**src/rtl/pc_fetch_ctrl.sv**
```systemverilog
// pc_fetch_ctrl
//   Sequencer for the 16-bit PC register of the single-cycle CPU. It issues
//   the instruction fetch request, waits for the memory handshake, presents
//   the fetched instruction to decode for one cycle, and then selects and
//   writes the next PC. The next-PC source is chosen by this priority:
//   halt > stall > jump > branch > sequential. It also counts the PC updates
//   it performs.
//
// Parameters
//   PC_STEP   sequential increment in bytes (default 2)
//   TRAP_VEC  redirect address used for a misaligned target (trap build only)
//
// Build option
//   MISALIGN_TRAP_EN  When defined, a jump or branch target with bit0=1 is
//                     replaced by TRAP_VEC and trap pulses. When undefined,
//                     target bit0 is cleared and trap is tied to 0.
//
// Ports
//   clk           in   rising-edge system clock
//   rst           in   asynchronous active-low reset
//   pc_cur        in   current PC (PC register output)
//   pc_next       out  next PC (PC register input), combinational
//   pc_wen        out  PC register write enable
//   imem_req      out  instruction fetch request
//   imem_addr     out  fetch address, always equal to pc_cur
//   imem_ack      in   memory ready; only sampled while imem_req=1
//   instr_valid   out  one-cycle pulse on entry to execute
//   branch_taken  in   conditional branch resolved taken
//   branch_target in   branch destination
//   jump          in   unconditional jump
//   jump_target   in   jump destination
//   stall         in   hazard hold: keep the current PC
//   halt          in   halt instruction decoded
//   halted        out  controller is halted (cleared only by reset)
//   trap          out  one-cycle pulse when a misaligned redirect is trapped
//   fetch_count   out  number of PC updates, saturating at 16'hFFFF
module pc_fetch_ctrl #(
  parameter logic [15:0] PC_STEP  = 16'd2,
  parameter logic [15:0] TRAP_VEC = 16'h0002
) (
  input  logic        clk,
  input  logic        rst,
  input  logic [15:0] pc_cur,
  output logic [15:0] pc_next,
  output logic        pc_wen,
  output logic        imem_req,
  output logic [15:0] imem_addr,
  input  logic        imem_ack,
  output logic        instr_valid,
  input  logic        branch_taken,
  input  logic [15:0] branch_target,
  input  logic        jump,
  input  logic [15:0] jump_target,
  input  logic        stall,
  input  logic        halt,
  output logic        halted,
  output logic        trap,
  output logic [15:0] fetch_count
);

  typedef enum logic [1:0] {
    S_IDLE   = 2'd0,
    S_REQ    = 2'd1,
    S_EXEC   = 2'd2,
    S_HALTED = 2'd3
  } state_t;

  state_t      state;
  state_t      state_nxt;
  logic        exec_first;
  logic [15:0] fetch_cnt_q;

  logic        redirect;
  logic [15:0] raw_target;
  logic [15:0] redir_pc;
  logic        misaligned;
  logic        advance;

  // Redirect target selection. Jump wins over branch.
  always_comb begin
    redirect   = jump | branch_taken;
    raw_target = jump ? jump_target : branch_target;
`ifdef MISALIGN_TRAP_EN
    misaligned = redirect & raw_target[0];
    redir_pc   = misaligned ? TRAP_VEC : raw_target;
`else
    misaligned = 1'b0;
    redir_pc   = raw_target & ~16'h0001;
`endif
  end

  // pc_next is valid in every state; the PC register only consumes it
  // while pc_wen is high. The sequential add wraps modulo 2^16.
  always_comb begin
    pc_next = redirect ? redir_pc : (pc_cur + PC_STEP);
  end

  assign imem_addr   = pc_cur;
  assign fetch_count = fetch_cnt_q;

  // The PC advances in execute unless halt or stall holds it.
  assign advance = (state == S_EXEC) && !halt && !stall;

  always_ff @(posedge clk or negedge rst) begin
    if (!rst) begin
      state <= S_IDLE;
    end else begin
      state <= state_nxt;
    end
  end

  // Marks the first execute cycle, so that instr_valid does not repeat
  // while a stall holds the controller in execute.
  always_ff @(posedge clk or negedge rst) begin
    if (!rst) begin
      exec_first <= 1'b0;
    end else begin
      exec_first <= (state == S_REQ) && imem_ack;
    end
  end

  always_ff @(posedge clk or negedge rst) begin
    if (!rst) begin
      fetch_cnt_q <= '0;
    end else if (advance && (fetch_cnt_q != '1)) begin
      fetch_cnt_q <= fetch_cnt_q + 16'd1;
    end
  end

  always_comb begin
    state_nxt   = state;
    pc_wen      = 1'b0;
    imem_req    = 1'b0;
    instr_valid = 1'b0;
    halted      = 1'b0;
    trap        = 1'b0;
    unique case (state)
      S_IDLE: begin
        state_nxt = S_REQ;
      end
      S_REQ: begin
        imem_req = 1'b1;
        if (imem_ack) begin
          state_nxt = S_EXEC;
        end
      end
      S_EXEC: begin
        instr_valid = exec_first;
        if (halt) begin
          state_nxt = S_HALTED;
        end else if (stall) begin
          state_nxt = S_EXEC;
        end else begin
          pc_wen    = 1'b1;
          trap      = misaligned;
          state_nxt = S_REQ;
        end
      end
      S_HALTED: begin
        halted    = 1'b1;
        state_nxt = S_HALTED;
      end
      default: begin
        state_nxt = S_IDLE;
      end
    endcase
  end

endmodule

```
**config.mk**
```make
export PLATFORM = ihp-sg13g2
export DESIGN_NAME = pc_fetch_ctrl
export DESIGN_NICKNAME = d
export VERILOG_FILES = /design/src/rtl/pc_fetch_ctrl.sv
export SDC_FILE = /design/constraint.sdc
export NUM_CORES = 1
export LEC_CHECK = 0
export ABC_CLOCK_PERIOD_IN_PS = 1120
export BUFFER_PORTS_ARGS = -buffer_cell sg13g2_buf_2
export CAP_MARGIN = 20
export CELL_PAD_IN_SITES_DETAIL_PLACEMENT = 0
export CELL_PAD_IN_SITES_GLOBAL_PLACEMENT = 1
export CORE_MARGIN = 20
export CORE_UTILIZATION = 31
export CTS_CLUSTER_DIAMETER = 120
export DETAILED_ROUTE_END_ITERATION = 6
export PLACE_DENSITY = 0.82
export SYNTH_ARGS = -nofsm -noshare
export SYNTH_HDL_FRONTEND = slang
export SYNTH_SLANG_ARGS = --single-unit
```
**constraint.sdc**
```tcl
create_clock -name clk -period 1.12 [get_ports clk]
set_input_delay 0 -clock clk [delete_from_list [all_inputs] [get_ports clk]]
set_output_delay 0 -clock clk [all_outputs]
set_load 0.05 [all_outputs]
```
Word-level counts from Yosys, hierarchy flattened
Cells that the tools add are included.
W data, S select, Z words.
{"block": "op_classes", "n_addsub": 2, "mux": 12, "reduce_logical": 7, "bitwise_logic": 1, "n_eq_ne": 5}
{"op": "$mux W16", "count": 2}
{"op": "$add A16 B1 Y16 const B", "count": 1}
{"op": "$add A16 B2 Y16 const B", "count": 1}
{"op": "$ne A16 B16 Y1 const B", "count": 1}
{"op": "$pmux W2 S4", "count": 1}
{"op": "$mux W1", "count": 6}
{"op": "$mux W2", "count": 3}
{"op": "$eq A2 B2 Y1 const B", "count": 2}
{"op": "$logic_and A1 B1 Y1", "count": 4}
{"op": "$eq A2 B1 Y1 const B", "count": 1}
{"op": "$logic_not A1 Y1", "count": 2}
{"op": "$logic_not A2 Y1", "count": 1}
{"op": "$ne A2 B2 Y1 const B", "count": 1}
{"op": "$or A1 B1 Y1", "count": 1}
{"block": "word_totals", "in_bits": 55, "reg_bits": 19, "output_inout_bits": 53, "elab_cells": 30}

Depth between registers and ports, before layout
Gate-level depths: netlist of the first run.
{"block": "logic_depth", "depth_word": 4, "depth_mapped": 5, "mapped_depth_nobuf": 5}

Worst setup path after synthesis of the first run
No wires, ideal clock.
{"block": "synth_timing", "path_kind": "reg2reg", "startpoint": "reg fetch_cnt_q[4] (netlist: fetch_count[4])", "endpoint": "reg fetch_cnt_q[11] (netlist: fetch_count[11])", "t_arrival_ns": 1.094, "path_buffers": 0, "synth_period_minus_slack_ns": 1.223, "path_slack_ns": -0.103, "setup_ns": 0.130, "t_required_ns": 0.990, "path_stages_with_launch": 6, "cell_sequence": "dfrbpq_1 -> nand4_1 -> or2_1 -> nor4_2 -> nand3_1 -> xnor2_1"}
{"block": "synth_between", "elab_chain_cells": 2, "elab_cells_between_ends": 3, "classes_between": "1 x add/sub; 1 x eq/ne; 1 x reduce/logical"}
{"item": "from (decl)", "line": "71", "source": "logic [15:0] fetch_cnt_q;"}
{"item": "from (signal assigned)", "line": "126", "source": "fetch_cnt_q <= fetch_cnt_q + 16'd1;"}
{"item": "parallel branches: the longest is 2 deep, another holds $add A16 B1 Y16"}
Parallel ways; which one is timed is not known.
A chain may end at the register's enable or synchronous reset.

Worst setup path after layout of the first run
{"block": "layout_timing", "startpoint": "reg fetch_cnt_q[2] (netlist: fetch_count[2])", "endpoint": "reg fetch_cnt_q[12] (netlist: fetch_count[12])"}
Same word-level chain as after synthesis.

==> flow_summary.json, run 1 <==
{
  "yosys.cell_types.count": 29,
  "dpl.hpwl_um": 6420,
  "wl_metal2_um": 4280,
  "setup_viol": 2,
  "final_layout_size_suffix_gt1_frac": 0.428,
  "cp.arrival_ns": 1.21,
  "period_needed_ns": 1.16,
  "critical_path.top_delay_family": "simple AND/OR/NAND/NOR gates",
  "tns_ns": -0.0535,
  "synth_nets": 244,
  "maxCapViolCount": 0,
  "antenna_found_initial": 0,
  "synth_top_area_frac": 0.361,
  "grt_usage": 0.0591,
  "yosysSeqAreaShare": 0.361,
  "highest_layer": "Metal4",
  "clkSlewWorstSetupHoldPaths_ns": 0.04,
  "critPathMaxFanout": 5,
  "cp_data_required_time_ns": 1.17,
  "period_share": 1.04,
  "synth_seq_cells": 19,
  "clock-sinks": 19,
  "start_util": 0.327,
  "syn_to_final_growth_pct": 45.6,
  "viasPerCell": 5.31,
  "final_common_cell": "buf_2",
  "cpMaxStageDelayCell": "nor4_2",
  "fin_ws_ns": -0.0394,
  "coreArea_um2": 7890,
  "rsz0062_at_grt": "yes",
  "worst_slew_pin_slew_ns": 0.250,
  "die-area_um2": 17200,
  "yosysWarnings": 1,
  "insertion_delay_ns": 0.18,
  "critPathLaunchType": "flip-flop",
  "final_util": 0.476,
  "detail_route.iter0.violations": 84,
  "grt_remaining_overflow": 0,
  "path_class": "reg2reg",
  "slew_viol_final": 0,
  "violations": "negative setup slack",
  "cts-root-buf": "buf_4",
  "drv_fanout": 0,
  "numCtsBuffers": 5,
  "wl_per_cell_um": 24.7,
  "htreeDepth": 2,
  "crit_path_cell_trace": "nand4_1 > or2_1 > nor4_2 > nand2b_1 > xnor2_1",
  "slew_headroom": 0.900,
  "cts_tree": "built",
  "io_pins": 108,
  "fmax_ghz": 0.863,
  "vdd_drop_max_mv": 4.81,
  "wl_metal3_um": 3230,
  "gp_congestion": 0.626,
  "final_cell_mix": "buf_2, buf_1, nand2_1",
  "die-width_um": 131,
  "wl_um": 7730,
  "power.density_nw_per_um2": 429,
  "grt_pass1_vias": 1684,
  "yosysTopAreaCell": "dfrbpq_1",
  "numPortBuffers": 104,
  "tap_cells": 0,
  "dr.pass1.iters": 6,
  "syn_inst": 189,
  "synth_area_leaders": "dfrbpq_1, xor2_1, buf_1, nand3_1, nand2_1",
  "fin_nets": 368,
  "antenna_cells": 0,
  "cts.path.max_buffers": 2,
  "num_rows": 23,
  "hold_viol": 0,
  "worst_setup_path_end_kind": "flip-flop",
  "ant_nets": 0,
  "grt_max_degree": 9,
  "skew_ns": 0.00432,
  "critPathMaxStageDelay_ns": 0.24,
  "route.detailed.drc": 0,
  "grt_pass1_wl_um": 11300,
  "wl_metal4_um": 217,
  "power.static_leakage_uw": 0.274,
  "die_h_um": 131,
  "syn_area_per_cell_um2": 13.6,
  "status": "finished, violations left",
  "vias": 1661,
  "worst-path-buf-inv": 0,
  "synth_area_um2": 2580,
  "hp-class": "in2async"
}
sequential cells by signal, summed over array words and instances (netlist names):
signal	count
exec_first	1
fetch_count	16
state	2
cells in the mapped netlist, drive strengths merged:
| cell type | count |
|---|---|
| inv | 8 |
| xnor2 | 8 |
| a21oi | 12 |
| or3 | 2 |
| dfrbpq | 19 |
| nor2b | 5 |
| nand4 | 4 |
| or2 | 3 |
| nand3 | 16 |
| and3 | 1 |
| nor4 | 3 |
| and4 | 3 |
| xor2 | 11 |
| mux2 | 2 |
| a221oi | 2 |
| nand2b | 2 |
| nor3 | 4 |
| nand3b | 1 |
| and2 | 6 |
| nand2 | 18 |
| a22oi | 7 |
| buf | 21 |
| nor2 | 17 |
| tielo | 1 |
| o21ai | 13 |
power by group:
part	switching [uW]	internal (uW)	total (uW)
sequential	2.70	903	906
clock	143	176	320
combinational	250	132	382
layer usage:
layer / GRT usage / vias up
Metal4: 0 / 0
Metal2: 0.151 / 742
Metal5: 0 / -
Metal3: 0.0925 / 24
Metal1: - / 895
final cells by class:
class / count / area, um2
inverter: 8 / 43.5
tie: 1 / 7.26
clock buffer: 6 / 79.8
timing repair buffer: 138 / 1200
fill: 509 / 4140
clock inverter: 1 / 5.44
sequential: 19 / 954
multi-input combinational: 140 / 1460
worst register-to-register path: cells and delay by family (launching register included):
family        cells  stage delay, ns
simple gates      4            0.68
flops             1            0.21
xor+xnor          1            0.14
repair_timing:
item | in CTS | in global routing
setup endpoints to repair | 0 | 13
endpoints found under the hold margin | 1 | 0
hold buffers | 1 | 0
gates resized for setup | 0 | 5
setup buffers | 0 | 10
final timing paths:
| check | from | end | slack (ns) | cells past startpoint |
|---|---|---|---|---|
| worst max register to register | fetch_count[2] | fetch_count[12] | -0.04 | 5 |
| worst max-delay path | fetch_count[2] | fetch_count[12] | -0.04 | 5 |
| min in group clk | halt | state[0] | 0.04 | 3 |
| worst min register to register | fetch_count[1] | fetch_count[1] | 0.30 | 1 |
| worst min-delay path | rst | fetch_count[10] | 0.02 | 1 |
| max in group asynchronous | rst | fetch_count[13] | 0.81 | 2 |
per-stage QoR:
step           hold slack, ns  power [uW]  cells  setup WS, ns  cell area [um2]
2_1_floorplan          0.0970        1140    189      0.000676             2600
3_3_place_gp            0.191        1290    295        0.0488             3560
3_5_place_dp            0.188        1290    295        0.0444             3560
4_1_cts                0.0114        1620    303        0.0129             3660
5_1_grt               0.00440        1670    313       -0.0831             3750
6_report               0.0205        1610    313       -0.0394             3750
kinds of logic (layout without fill, tap and decap cells):
family,Yosys count,in the layout,share of synthesized area
other,1,1,0.00282
xor gates and xnor gates,19,19,0.107
DFF,19,19,0.361
buffers and inverters,29,153,0.0761
muxes,2,2,0.0141
and+or+nand+nor,85,85,0.310
AOI/OAI and AO/OA,34,34,0.129
Power figures use the tool's default switching activity.
==> run 2: changes to the inputs <==
--- a/config.mk
+++ b/config.mk
@@ -5,16 +5,17 @@
 export SDC_FILE = /design/constraint.sdc
 export NUM_CORES = 1
 export LEC_CHECK = 0
+export ABC_AREA = 1
 export ABC_CLOCK_PERIOD_IN_PS = 1120
 export BUFFER_PORTS_ARGS = -buffer_cell sg13g2_buf_2
 export CAP_MARGIN = 20
 export CELL_PAD_IN_SITES_DETAIL_PLACEMENT = 0
 export CELL_PAD_IN_SITES_GLOBAL_PLACEMENT = 1
 export CORE_MARGIN = 20
-export CORE_UTILIZATION = 31
+export CORE_UTILIZATION = 32
 export CTS_CLUSTER_DIAMETER = 120
 export DETAILED_ROUTE_END_ITERATION = 6
-export PLACE_DENSITY = 0.82
+export PLACE_DENSITY = 0.83
 export SYNTH_ARGS = -nofsm -noshare
 export SYNTH_HDL_FRONTEND = slang
 export SYNTH_SLANG_ARGS = --single-unit
==> run 2 against run 1 <==
The run still ends with negative setup slack unresolved. Sequential power barely moved. Non-clock buffer count rose by 37. Routed wire length rose by 14%. Clock-buffer cell count rose by 1. First-iteration DRC count fell by 14%. Synthesized cell count rose by 17%. Sequential share of layout area fell by 4.4 points. Critical endpoint is now fetch_count[8]. Clock skew rose by 0.0026 ns.
==> flow_summary.json, run 2 <==
{
  "tap_cells": 0,
  "synthTopCellsByCount": "nand2_1, nand2_2, nand3_1, buf_1, inv_1",
  "die-area_um2": 17800,
  "hp-class": "in2reg",
  "worst_path_most_repeated_cell": "nand2_2",
  "drv_fanout": 0,
  "worst_setup_path_end_kind": "flip-flop",
  "io_pins": 108,
  "coreArea_um2": 8450,
  "die_h_um": 133,
  "htreeDepth": 2,
  "synth_top_area_frac": 0.333,
  "cts.path.max_buffers": 2,
  "multi_input_comb_area_um2": 1620,
  "clkSlewWorstSetupHoldPaths_ns": 0.04,
  "grt_max_degree": 9,
  "skew_ns": 0.00696,
  "intPower_uw": 1260,
  "largest_reg_flops": 16,
  "pwr-share-clk": 0.201,
  "dpl.hpwl_um": 7170,
  "fmax_ghz": 0.692,
  "hold_viol": 0,
  "period_share": 1.29,
  "final_cell_mix": "buf_2, buf_1, nand2_2",
  "yosysTopAreaCell": "dfrbpq_1",
  "holdPathStages": 3,
  "antenna_cells": 0,
  "tns_ns": -5.00,
  "grt_pass1_vias": 2017,
  "final_common_cell": "buf_2",
  "combPwrFrac": 0.259,
  "cpMaxStageDelayCell": "dfrbpq_2",
  "dp_cells": 345,
  "wl_per_cell_um": 23.2,
  "globalRoute.busiestLayer": "Metal2",
  "num_rows": 24,
  "clock-sinks": 19,
  "numCtsBuffers": 5,
  "detail_route.iter0.violations": 72,
  "power.static_leakage_uw": 0.275,
  "slew_viol_final": 0,
  "dr.pass1.iters": 4,
  "grt_pass1_wl_um": 13300,
  "period_needed_ns": 1.45,
  "syn_inst": 221,
  "yosysWarnings": 1,
  "yosys.cell_types.count": 23,
  "layout.cells.non_filler": 380,
  "insertion_delay_ns": 0.19,
  "switchingPower_uw": 417,
  "critical_path.top_delay_family": "simple AND/OR/NAND/NOR gates",
  "fillers": 524,
  "route.detailed.drc": 0,
  "r2r_slack_ns": -0.33,
  "start_util": 0.331,
  "vdd_drop_max_mv": 4.72,
  "rr_startpoint": "fetch_count[1]",
  "fin_nets": 434,
  "worstSetupStartpoint": "fetch_count[1]",
  "wl_um": 8810,
  "worst-path-buf-inv": 1,
  "ant_nets": 0,
  "grt_remaining_overflow": 0,
  "grt_usage": 0.0680,
  "synth_area_leaders": "dfrbpq_1, nand2_2, nand2_1, nand3_1, a22oi_1",
  "fin_area_um2": 4460,
  "synth_flop_cell": "dfrbpq_1",
  "synth_area_um2": 2790,
  "slew_headroom": 0.905,
  "fin_ws_ns": -0.326,
  "crit_path_cell_trace": "nand2_2 > nor3_2 > nand4_1 > nor3_2 > nand3_1 > nor3_2 > nand3_1 > nand2_2 > buf_8 > nand2_2 > nand2_2",
  "power.total_uw": 1680,
  "rsz0062_at_grt": "yes",
  "die-width_um": 133,
  "final_layout_size_suffix_gt1_frac": 0.447,
  "cts-root-buf": "buf_4",
  "metal4_usage": 0,
  "viasPerCell": 5.02,
  "cp_data_required_time_ns": 1.18,
  "grt_use_metal2": 0.191,
  "hp-start": "halt",
  "cp.arrival_ns": 1.51,
  "regArea_um2": 938,
  "maxCapViolCount": 0,
  "syn_to_final_growth_pct": 59.7,
  "grt_use_metal3": 0.0940,
  "gp_congestion": 0.610,
  "yosysMostFrequentCell": "nand2_1",
  "violations": "negative setup slack",
  "vias": 1909,
  "yosysSeqAreaShare": 0.333,
  "antenna_found_initial": 0,
  "path_class": "reg2reg",
  "critPathMaxStageDelay_ns": 0.19,
  "synth_seq_cells": 19,
  "final_util": 0.528,
  "status": "finished, violations left",
  "placed_area_um2": 3920,
  "setup_viol": 18,
  "critPathLaunchType": "flip-flop",
  "syn_area_per_cell_um2": 12.6,
  "cts_tree": "built",
  "synth_nets": 276,
  "hold_end": "state[1]",
  "worst_slew_pin_slew_ns": 0.238,
  "power.density_nw_per_um2": 377,
  "pwr-share-seq": 0.540,
  "crit-reg2reg-capture": "fetch_count[8]",
  "critPathMaxFanout": 6,
  "rr_worst_depth": 11,
  "p_sw_frac": 0.248,
  "numPortBuffers": 104
}
## run 2: through the flow
stage / setup WS (ns) / hold slack [ns]
global placement: -0.199 / 0.192
finish: -0.326 / 0.00844
CTS: -0.273 / 0.00705
detailed placement: -0.301 / 0.194
floorplan: -0.605 / 0.0970
global route: -0.414 / -0.00195
## run 2: layout make-up
type	count	share of cell area
Timing Repair Buffer	175	0.376
Multi-Input combinational cell	156	0.363
Sequential cell	19	0.210
Inverter	21	0.0285
Clock buffer	7	0.0195
Tie cell	1	0.00163
Clock inverter	1	0.00122
## run 2: logic make-up after synthesis
family                    share of synthesized area
AOI/OAI and AO/OA                             0.123
xor gates and xnor gates                     0.0728
buffers and inverters                         0.115
DFF                                           0.333
other                                       0.00260
and+or+nand+nor                               0.353
## run 2: power groups by stage
stage	Clock, uW	Sequential, uW	Combinational (uW)
2_1_floorplan	0	927	216
3_3_place_gp	0	918	379
3_5_place_dp	0	918	382
4_1_cts	350	907	423
5_1_grt	374	906	462
6_report	338	907	436
## run 2: how the worst max path moves through the flow
| stage | to | slack (ns) | cells after the start |
|---|---|---|---|
| 6_report | fetch_count[8] | -0.33 | 11 |
| 5_1_grt | fetch_count[11] | -0.41 | 11 |
| 4_1_cts | fetch_count[11] | -0.27 | 11 |
| 3_5_place_dp | fetch_count[2] | -0.30 | 10 |
| 3_3_place_gp | fetch_count[6] | -0.20 | 10 |
| 2_1_floorplan | fetch_count[4] | -0.61 | 12 |
## run 2: routing by layer
layer | routed length (um) | up-vias
Metal1 | - | 1049
Metal2 | 5330 | 841
Metal3 | 3390 | 19
Metal4 | 89 | 0
Metal5 | 0 | -
## run 2: timing repair
| action | 4_1_cts | 5_1_grt |
|---|---|---|
| gates cloned | 0 | 0 |
| pin swaps | 5 | 9 |
| gates resized for setup | 20 | 21 |
| setup buffers | 31 | 6 |
| hold buffers | 1 | 0 |
| hold endpoints to repair | 1 | 0 |
| endpoints found under the setup margin | 19 | 24 |
## run 2: worst reg2reg max path, delay by kind of cell, from the launching register on
family                 cells  stage delay (ns)
buffers and inverters      1             0.11
and+or+nand+nor           10             1.02
DFF                        1             0.19
==> run 3: changes to the inputs <==
--- a/config.mk
+++ b/config.mk
@@ -12,10 +12,12 @@
 export CELL_PAD_IN_SITES_DETAIL_PLACEMENT = 0
 export CELL_PAD_IN_SITES_GLOBAL_PLACEMENT = 1
 export CORE_MARGIN = 20
-export CORE_UTILIZATION = 32
+export CORE_UTILIZATION = 30
 export CTS_CLUSTER_DIAMETER = 120
 export DETAILED_ROUTE_END_ITERATION = 6
-export PLACE_DENSITY = 0.83
+export MAX_ROUTING_LAYER = Metal4
+export PLACE_DENSITY = 0.78
+export SLEW_MARGIN = 20
 export SYNTH_ARGS = -nofsm -noshare
 export SYNTH_HDL_FRONTEND = slang
 export SYNTH_SLANG_ARGS = --single-unit
==> run 3 against run 2 <==
The run still ends with negative setup slack unresolved. Setup slack better by 0.084 ns. Global-route usage grew 1.6 points. Non-clock buffer count shrank 20. Critical path type unchanged.
==> flow_summary.json, run 3 (same netlist as run 2, synthesis figures left out) <==
{
  "status": "finished, violations left",
  "violations": "negative setup slack",
  "final_common_cell": "buf_2",
  "io_pins": 108,
  "placed_area_um2": 3940,
  "largest_reg_flops": 16,
  "num_rows": 24,
  "numCtsBuffers": 5,
  "dpl_worst_slack_ns": -0.294,
  "slew_headroom": 0.896,
  "skew_ns": 0.00775,
  "start_util": 0.321,
  "antenna_cells": 0,
  "slew_viol_final": 0,
  "period_share": 1.22,
  "insertion_delay_ns": 0.20,
  "gp_congestion": 0.827,
  "critPathLaunchType": "flip-flop",
  "power.total_uw": 1670,
  "critPathMaxFanout": 4,
  "final_cell_mix": "buf_2, buf_1, nand2_2",
  "cp_data_required_time_ns": 1.19,
  "worst_setup_path_end_kind": "flip-flop",
  "rsz0062_at_grt": "yes",
  "fin_area_um2": 4210,
  "clock-sinks": 19,
  "grt_pass1_wl_um": 12200,
  "clkSlewWorstSetupHoldPaths_ns": 0.04,
  "cp.arrival_ns": 1.44,
  "power.static_leakage_uw": 0.308,
  "drv_fanout": 0,
  "holdWs_ns": 0.0101,
  "cts-root-buf": "buf_4",
  "grt_max_degree": 9,
  "coreArea_um2": 8710,
  "power.density_nw_per_um2": 397,
  "fin_ws_ns": -0.242,
  "wl_um": 8150,
  "dr.pass1.iters": 4,
  "route.detailed.drc": 0,
  "setup_viol": 19,
  "period_needed_ns": 1.36,
  "htreeDepth": 2,
  "numPortBuffers": 104,
  "grt_usage": 0.0840,
  "viasPerCell": 4.96,
  "cts.path.max_buffers": 2,
  "vdd_drop_max_mv": 4.67,
  "tap_cells": 0,
  "vias": 1787,
  "die-width_um": 136,
  "syn_to_final_growth_pct": 50.7,
  "grt_pass1_vias": 1910,
  "hp-class": "in2reg",
  "path_class": "reg2reg",
  "final_layout_size_suffix_gt1_frac": 0.447,
  "antenna_found_initial": 0,
  "ant_nets": 0,
  "maxCapViolCount": 0,
  "detail_route.iter0.violations": 78,
  "worst_slew_pin_slew_ns": 0.262,
  "fmax_ghz": 0.734,
  "dpl.hpwl_um": 6940,
  "cts_tree": "built",
  "wl_per_cell_um": 22.7,
  "hold_viol": 0,
  "grt_remaining_overflow": 0,
  "die-area_um2": 18600,
  "die_h_um": 136,
  "tns_ns": -3.68,
  "fin_nets": 414
}
[run 3: cell types whose count changed in the layout (fill, tap and decap cells not counted), moves of 2 or more]
| cell | previous run | this run |
|---|---|---|
| buf_1 | 65 | 45 |
| buf_2 | 96 | 101 |
| buf_8 | 9 | 5 |
| nor3_1 | 1 | 4 |
| nor3_2 | 9 | 6 |
| inv_1 | 17 | 19 |
| nand2_1 | 17 | 19 |
| nand2_2 | 33 | 31 |
[run 3: power breakdown]
part	total (uW)	switching, uW	internal (uW)
Sequential	907	1.18	906
Combinational	407	256	151
Clock	355	168	187
[run 3: routing by layer]
layer   global-route usage  part of all wire  routed length [um]
Metal5                   -                 0                   0
Metal4                   0            0.0032                  26
Metal3               0.108              0.49                3990
Metal2               0.136              0.51                4130
[run 3: layout make-up]
type / count / area (um2)
Fill cell: 530 / 4500
Multi-Input combinational cell: 156 / 1580
Timing Repair Buffer: 155 / 1470
Sequential cell: 19 / 938
Inverter: 21 / 120
Clock buffer: 7 / 87.1
Tie cell: 1 / 7.26
Clock inverter: 1 / 5.44
[run 3: repair_timing]
item,in CTS,in global routing
pin swaps,11,5
setup buffers,6,2
endpoints found under the setup margin,20,21
hold buffers,1,0
endpoints found under the hold margin,1,0
resized for setup,17,4
[run 3: path summary, 6_finish.rpt]
kind / startpoint / end / slack [ns] / depth (start not counted)
worst min-delay path: halt / state[1] / 0.01 / 3
worst max-delay path: fetch_count[3] / fetch_count[8] / -0.24 / 11
worst max register to register: fetch_count[3] / fetch_count[8] / -0.24 / 11
worst min register to register: fetch_count[10] / fetch_count[10] / 0.31 / 2
max in group asynchronous: rst / fetch_count[6] / 0.82 / 2
min in group asynchronous: rst / fetch_count[14] / 0.03 / 1
[run 3: metrics by stage]
stage	utilization	instances
2_1_floorplan	-	221
3_3_place_gp	0.452	346
3_5_place_dp	0.452	346
4_1_cts	0.482	360
5_1_grt	0.483	360
6_report	0.483	360
[run 3: critical path: stages, from the launching register on]
cell and delay [ns]:
dfrbpq_2 0.19, inv_1 0.04, nor3_2 0.09, nand4_1 0.15, nor3_2 0.10, nand3_1 0.12, nor3_2 0.10, nand3_1 0.17
nand2_2 0.09, buf_4 0.12, nand2_2 0.05, nand2_2 0.03
